**src/rtl/mul_div_issue_queue.sv**
```systemverilog
// In-order issue queue for the mul/div unit: holds HI/LO + rs/rt operand pairs,
// snoops writeback broadcasts and issues the head pair once all four operands are present.
module mul_div_issue_queue #(
  parameter int DEPTH  = 4,
  parameter int PREG_W = 6,
  parameter int ROB_W  = 4,
  parameter int OP_W   = 8,
  parameter int NUM_WB = 2
) (
  input  logic                      clk,
  input  logic                      resetn,
  input  logic                      flush,
  input  logic                      enq_valid,
  output logic                      enq_ready,
  input  logic [OP_W-1:0]           enq_op,
  input  logic                      enq_rf_we1,
  input  logic                      enq_rf_we2,
  input  logic [PREG_W-1:0]         enq_phy_dest1,
  input  logic [PREG_W-1:0]         enq_phy_dest2,
  input  logic [ROB_W-1:0]          enq_rob1,
  input  logic [ROB_W-1:0]          enq_rob2,
  input  logic [4*PREG_W-1:0]       enq_src_tag,
  input  logic [3:0]                enq_src_rdy,
  input  logic [4*32-1:0]           enq_src_value,
  input  logic [NUM_WB-1:0]         wb_valid,
  input  logic [NUM_WB*PREG_W-1:0]  wb_tag,
  input  logic [NUM_WB*32-1:0]      wb_value,
  output logic                      issue_valid,
  input  logic                      mul_div_allowin,
  output logic [OP_W-1:0]           issue_op,
  output logic                      issue_rf_we1,
  output logic                      issue_rf_we2,
  output logic [PREG_W-1:0]         issue_phy_dest1,
  output logic [PREG_W-1:0]         issue_phy_dest2,
  output logic [ROB_W-1:0]          issue_rob1,
  output logic [ROB_W-1:0]          issue_rob2,
  output logic [31:0]               issue_hi,
  output logic [31:0]               issue_lo,
  output logic [31:0]               issue_src1,
  output logic [31:0]               issue_src2,
  output logic [$clog2(DEPTH):0]    count
);

  localparam int PTR_W = $clog2(DEPTH);
  localparam int CNT_W = PTR_W + 1;

  logic [PTR_W:0]     head;
  logic [PTR_W:0]     tail;
  logic [PTR_W-1:0]   head_idx;
  logic [PTR_W-1:0]   tail_idx;
  logic               full;
  logic               enq_fire;
  logic               deq_fire;

  logic               valid_q [DEPTH];
  logic [OP_W-1:0]    op_q    [DEPTH];
  logic               we1_q   [DEPTH];
  logic               we2_q   [DEPTH];
  logic [PREG_W-1:0]  dest1_q [DEPTH];
  logic [PREG_W-1:0]  dest2_q [DEPTH];
  logic [ROB_W-1:0]   rob1_q  [DEPTH];
  logic [ROB_W-1:0]   rob2_q  [DEPTH];
  logic [PREG_W-1:0]  tag_q   [DEPTH][4];
  logic [3:0]         rdy_q   [DEPTH];
  logic [31:0]        val_q   [DEPTH][4];

  logic [32:0]        wake     [DEPTH][4];
  logic [32:0]        enq_wake [4];

  // Returns {hit, value}; scanning from the top port down lets the lowest index win.
  function automatic logic [32:0] snoop(input logic [PREG_W-1:0] t);
    logic [32:0] r;
    r = '0;
    for (int p = NUM_WB - 1; p >= 0; p--) begin
      if (wb_valid[p] && (wb_tag[p*PREG_W +: PREG_W] == t)) begin
        r = {1'b1, wb_value[p*32 +: 32]};
      end
    end
    return r;
  endfunction

  always_comb begin
    for (int e = 0; e < DEPTH; e++) begin
      for (int k = 0; k < 4; k++) begin
        wake[e][k] = snoop(tag_q[e][k]);
      end
    end
    for (int k = 0; k < 4; k++) begin
      enq_wake[k] = snoop(enq_src_tag[k*PREG_W +: PREG_W]);
    end
  end

  assign head_idx    = head[PTR_W-1:0];
  assign tail_idx    = tail[PTR_W-1:0];
  assign full        = (count == CNT_W'(DEPTH));
  assign enq_ready   = !full;
  assign enq_fire    = enq_valid && enq_ready && !flush;
  assign issue_valid = valid_q[head_idx] && (&rdy_q[head_idx]) && !flush;
  assign deq_fire    = issue_valid && mul_div_allowin;

  assign issue_op        = op_q[head_idx];
  assign issue_rf_we1    = we1_q[head_idx];
  assign issue_rf_we2    = we2_q[head_idx];
  assign issue_phy_dest1 = dest1_q[head_idx];
  assign issue_phy_dest2 = dest2_q[head_idx];
  assign issue_rob1      = rob1_q[head_idx];
  assign issue_rob2      = rob2_q[head_idx];
  assign issue_hi        = val_q[head_idx][0];
  assign issue_lo        = val_q[head_idx][1];
  assign issue_src1      = val_q[head_idx][2];
  assign issue_src2      = val_q[head_idx][3];

  // Payload is cleared on reset too, so the head-driven issue outputs read zero.
  always_ff @(posedge clk or negedge resetn) begin
    if (!resetn) begin
      head  <= '0;
      tail  <= '0;
      count <= '0;
      for (int e = 0; e < DEPTH; e++) begin
        valid_q[e] <= 1'b0;
        op_q[e]    <= '0;
        we1_q[e]   <= 1'b0;
        we2_q[e]   <= 1'b0;
        dest1_q[e] <= '0;
        dest2_q[e] <= '0;
        rob1_q[e]  <= '0;
        rob2_q[e]  <= '0;
        rdy_q[e]   <= '0;
        for (int k = 0; k < 4; k++) begin
          tag_q[e][k] <= '0;
          val_q[e][k] <= '0;
        end
      end
    end else if (flush) begin
      head  <= '0;
      tail  <= '0;
      count <= '0;
      for (int e = 0; e < DEPTH; e++) begin
        valid_q[e] <= 1'b0;
      end
    end else begin
      for (int e = 0; e < DEPTH; e++) begin
        for (int k = 0; k < 4; k++) begin
          if (valid_q[e] && !rdy_q[e][k] && wake[e][k][32]) begin
            rdy_q[e][k] <= 1'b1;
            val_q[e][k] <= wake[e][k][31:0];
          end
        end
      end
      if (enq_fire) begin
        valid_q[tail_idx] <= 1'b1;
        op_q[tail_idx]    <= enq_op;
        we1_q[tail_idx]   <= enq_rf_we1;
        we2_q[tail_idx]   <= enq_rf_we2;
        dest1_q[tail_idx] <= enq_phy_dest1;
        dest2_q[tail_idx] <= enq_phy_dest2;
        rob1_q[tail_idx]  <= enq_rob1;
        rob2_q[tail_idx]  <= enq_rob2;
        for (int k = 0; k < 4; k++) begin
          tag_q[tail_idx][k] <= enq_src_tag[k*PREG_W +: PREG_W];
          if (enq_src_rdy[k]) begin
            rdy_q[tail_idx][k] <= 1'b1;
            val_q[tail_idx][k] <= enq_src_value[k*32 +: 32];
          end else begin
            rdy_q[tail_idx][k] <= enq_wake[k][32];
            val_q[tail_idx][k] <= enq_wake[k][31:0];
          end
        end
        tail <= tail + 1'b1;
      end
      if (deq_fire) begin
        valid_q[head_idx] <= 1'b0;
        head              <= head + 1'b1;
      end
      case ({enq_fire, deq_fire})
        2'b10:   count <= count + 1'b1;
        2'b01:   count <= count - 1'b1;
        default: count <= count;
      endcase
    end
  end

endmodule

```
**config.mk**
```make
export PLATFORM = ihp-sg13g2
export DESIGN_NAME = mul_div_issue_queue
export DESIGN_NICKNAME = d
export VERILOG_FILES = /design/src/rtl/mul_div_issue_queue.sv
export SDC_FILE = /design/constraint.sdc
export NUM_CORES = 2
export LEC_CHECK = 0
export BUFFER_PORTS_ARGS = -buffer_cell sg13g2_buf_4
export CAP_MARGIN = 40
export CELL_PAD_IN_SITES_DETAIL_PLACEMENT = 0
export CELL_PAD_IN_SITES_GLOBAL_PLACEMENT = 1
export CORE_MARGIN = 20
export CORE_UTILIZATION = 45
export CTS_CLUSTER_DIAMETER = 80
export DETAILED_ROUTE_END_ITERATION = 12
export GPL_TIMING_DRIVEN = 1
export MAX_ROUTING_LAYER = Metal4
export PLACE_DENSITY_LB_ADDON = 0.1
export SETUP_SLACK_MARGIN = 0.2
export SYNTH_ARGS = -nofsm -noshare
export SYNTH_HDL_FRONTEND = slang
export SYNTH_SLANG_ARGS = --single-unit
export TNS_END_PERCENT = 100
```
**constraint.sdc**
```tcl
create_clock -name clk -period 1.35 [get_ports clk]
set_input_delay 0.2025 -clock clk [delete_from_list [all_inputs] [get_ports clk]]
set_output_delay 0.2025 -clock clk [all_outputs]
set_load 0.02 [all_outputs]
```
==> implementation parameters <==
Parameter                              Value

Run status
  Result of the run ... complete, but fails checks
  Violations in the final reports ... max-fanout violations, negative setup slack

Die
  Die Span Y ... 510 µm
  Ports placed on the boundary ... roughly 430
  Core Box Area ... 218000 µm²
  Initial Utilization ... 45.5%
  N_taps ... 0
  Die outline area ... 260000 µm²
  Overall die width ... between 500 and 600 µm
  Std-Cell Rows ... around 120

Worst setup path
  Data required, critical path ... about 1.2 ns
  Number of cells on the worst reg-to-reg path ... 11
  R2r startpoint ... tag_q[68]
  CP Data Arrival Time ... 1.36 ns
  Endpoint type of the worst setup path ... output port
  Category of the worst setup path launch point ... register
  CP max FO ... 8
  Register-to-Register Setup Slack ... -0.20 ns
  Class of the most critical setup path ... register to output port
  R2R Path End ... val_q[359]

Route
  Metal2 Wirelength ... between 100 and 150 mm
  Drt drc ... 0
  Via count ... 52000
  Antenna-violating nets left ... 0
  Vias per inst ... 6.75
  Iteration-0 DRC Markers ... 3326
  Amount of wire on Metal4 after detailed routing ... 12.7 mm
  Routed wire length per instance ... 41.2 µm
  Sum of Metal3 wire segment lengths after detailed routing ... 157 mm
  Wire length reported by the detailed router ... 318 mm
  Pre-antenna DRT Iters ... 5

Timing
  Highest clock rate ... roughly 640 MHz
  Period minus WS final ... between 1.5 and 2 ns
  Setup Total Neg Slack ... -82.38 ns
  Number of endpoints failing setup at the final stage ... 801
  Actual slew at the worst max-slew pin ... 0.383 ns
  Final setup margin ... -0.217 ns
  Worst relative slew slack ... about 85%
  Worst setup skew after layout ... 0.0127 ns
  Final slew viol count ... 0
  Unrepaired setup endpoints after global routing ... yes
  Final worst path period share ... 116%
  Fin Hold WS ... 0.0841 ns
  Pins over their fanout limit ... 1
  Number of hold-slack violations in the final timing report ... 0

CTS
  Deepest level of the CTS H-tree ... 4
  Root buffer cell ... buf_16
  Worst-skew pair later-pin latency ... 0.38 ns
  Sinks on Clock Net ... 755
  Clock buffer count from CTS ... 125
  Register clock-pin slew on the reported worst setup and hold paths ... ~0.030 ns
  Buffer levels on the longest clock path ... 3
  TritonCTS clock tree ... built

Power
  Leak Pwr ... approximately 6600 nW
  Pwr Density ... 587 nW/µm²
  Worst vdd rail ir drop ... about 20 mV
  Final total power ... 79.6 mW

Global route
  Overall overflow remaining after global route ... 0
  GRT Util Overall ... 21.1%
  Vias in the first global route ... 53900
  Number of antenna violations at the first check in global routing ... 1
  First-pass GRT wire length ... 449 mm
  Largest net degree at the start of global routing ... 17

Finish
  Area Overhead vs Synth ... 36.5%
  Share of final-layout standard cells stronger than drive strength 1 ... 25.6%
  Post-Layout Cell Count ... 7709
  Most frequent cells in the layout ... buf_1, dfrbpq_1, mux2_1
  Leading cell type in the layout, fill and taps excluded ... buf_1
  Number of nets in the finished design ... between 7000 and 8000
  Final Util ... 62.1%
  Post-Layout Inst Area ... between 100000 and 150000 µm²
  Number of antenna cells inserted ... 0

Hold path
  Hold Crit Depth ... 3
  Hold/Removal Path Class ... primary input to register
  Worst Hold Path EP ... val_q[214]
  Min-delay src ... enq_src_value[54]

Placement
  RePlAce Congestion ... around 0.66
  Cell count after placement ... between 7000 and 8000
  Standard cell area after detailed placement ... 119000 µm²
  Half-perimeter wire length of the detailed placement result ... 257 mm
  Dpl ws ... -0.696 ns
  Port Buffers ... 431

Yosys
  Average instance area after synthesis ... 16.6 µm²
  Seq/Total Area, Yosys ... 37.2%
  Area share of the largest cell type after synthesis ... 37.2%
  Yosys Warn Count ... 1
  Main synth FF type ... dfrbpq_1
  Synthesized net count ... 6258
  Cell area after synthesis ... 99300 µm²
  Distinct cell type count of the synthesized netlist ... 37
  Area leader, netlist ... dfrbpq_1
  Flip-flop and latch count after synthesis ... 755
  Cell count after synthesis ... about 6000
  Top post-synthesis cells by area ... dfrbpq_1, mux2_1, mux4_1, nand3_1, o21ai_1

Run
  Count of max-cap constraint violations ... 0
## routing by layer
layer / track usage (%) / share of wire, % / vias up
Metal1: - / - / 25200
Metal5: - / 0 / -
Metal2: 33.7 / 47 / 25200
Metal3: 27.6 / 49 / 1627
Metal4: 0.560 / 4.0 / 0
## power by group
group          total, mW  internal (mW)  switching (mW)
Clock               22.8           15.0            7.80
Combinational       16.1           8.84            7.25
Sequential          40.7           38.2            2.52
Total               79.6           62.0            17.6
## sequential cells by signal, summed over array words and instances (netlist names)
name	cells
val_q	512
tag_q	96
op_q	32
dest1_q	24
dest2_q	24
rdy_q	16
rob1_q	16
rob2_q	16
valid_q	4
we1_q	4
we2_q	4
count	3
head	2
tail	2
## critical path: stages, from the launching register on
cell and delay, ns:
dfrbpq_2 0.20, buf_8 0.10, buf_8 0.09, buf_16 0.09, buf_16 0.09, mux4_1 0.29, buf_4 0.12
## final cells by class
| cell class | count | area, µm² |
|---|---|---|
| Clock buffer | 142 | 6290 |
| Clock inverter | 28 | 201 |
| Fill cell | 10800 | 82700 |
| Inverter | 177 | 973 |
| Multi-Input combinational cell | 4293 | 53400 |
| Sequential cell | 755 | 37100 |
| Timing Repair Buffer | 2314 | 37600 |
## synthesized netlist by cell type, types with 100 or more instances
cell type and instances:
a21o_1 244, nand4_1 103, nor2_1 429, xnor2_1 143
nand3_1 545, buf_4 128, buf_2 220, nand2_1 382
mux4_1 158, nand2b_1 314, o21ai_1 527, and2_1 142
a22oi_1 115, buf_1 309, dfrbpq_1 755, inv_1 175
xor2_1 103, mux2_1 665, buf_8 100
## cells by family after synthesis
logic type	count (synthesis)	synth area share, %
xor+xnor	246	3.60
simple gates	2204	20.2
mux	823	18.2
compound gates	1020	11.0
flops	755	37.2
buf+inv	941	9.81
## worst max-delay path by stage
stage                   start              to  slack [ns]  cells past startpoint
floorplan            count[0]       val_q[33]       0.006                     12
global placement    wb_tag[3]      val_q[243]       -0.71                     11
detailed placement  wb_tag[3]      val_q[380]       -0.70                     11
CTS                   head[1]    issue_lo[10]       -0.32                      6
global route          head[1]  issue_src1[18]       -0.37                      6
finish                head[1]     issue_lo[7]       -0.22                      6
## timing repair
item	CTS	global route
endpoints found under the hold margin	211	0
gates cloned	0	0
setup endpoints to repair	914	908
resized for setup	642	157
hold buffers	79	0
pin swaps	257	155
setup buffers	132	42
Note: power is estimated with default switching activity, not from simulation.
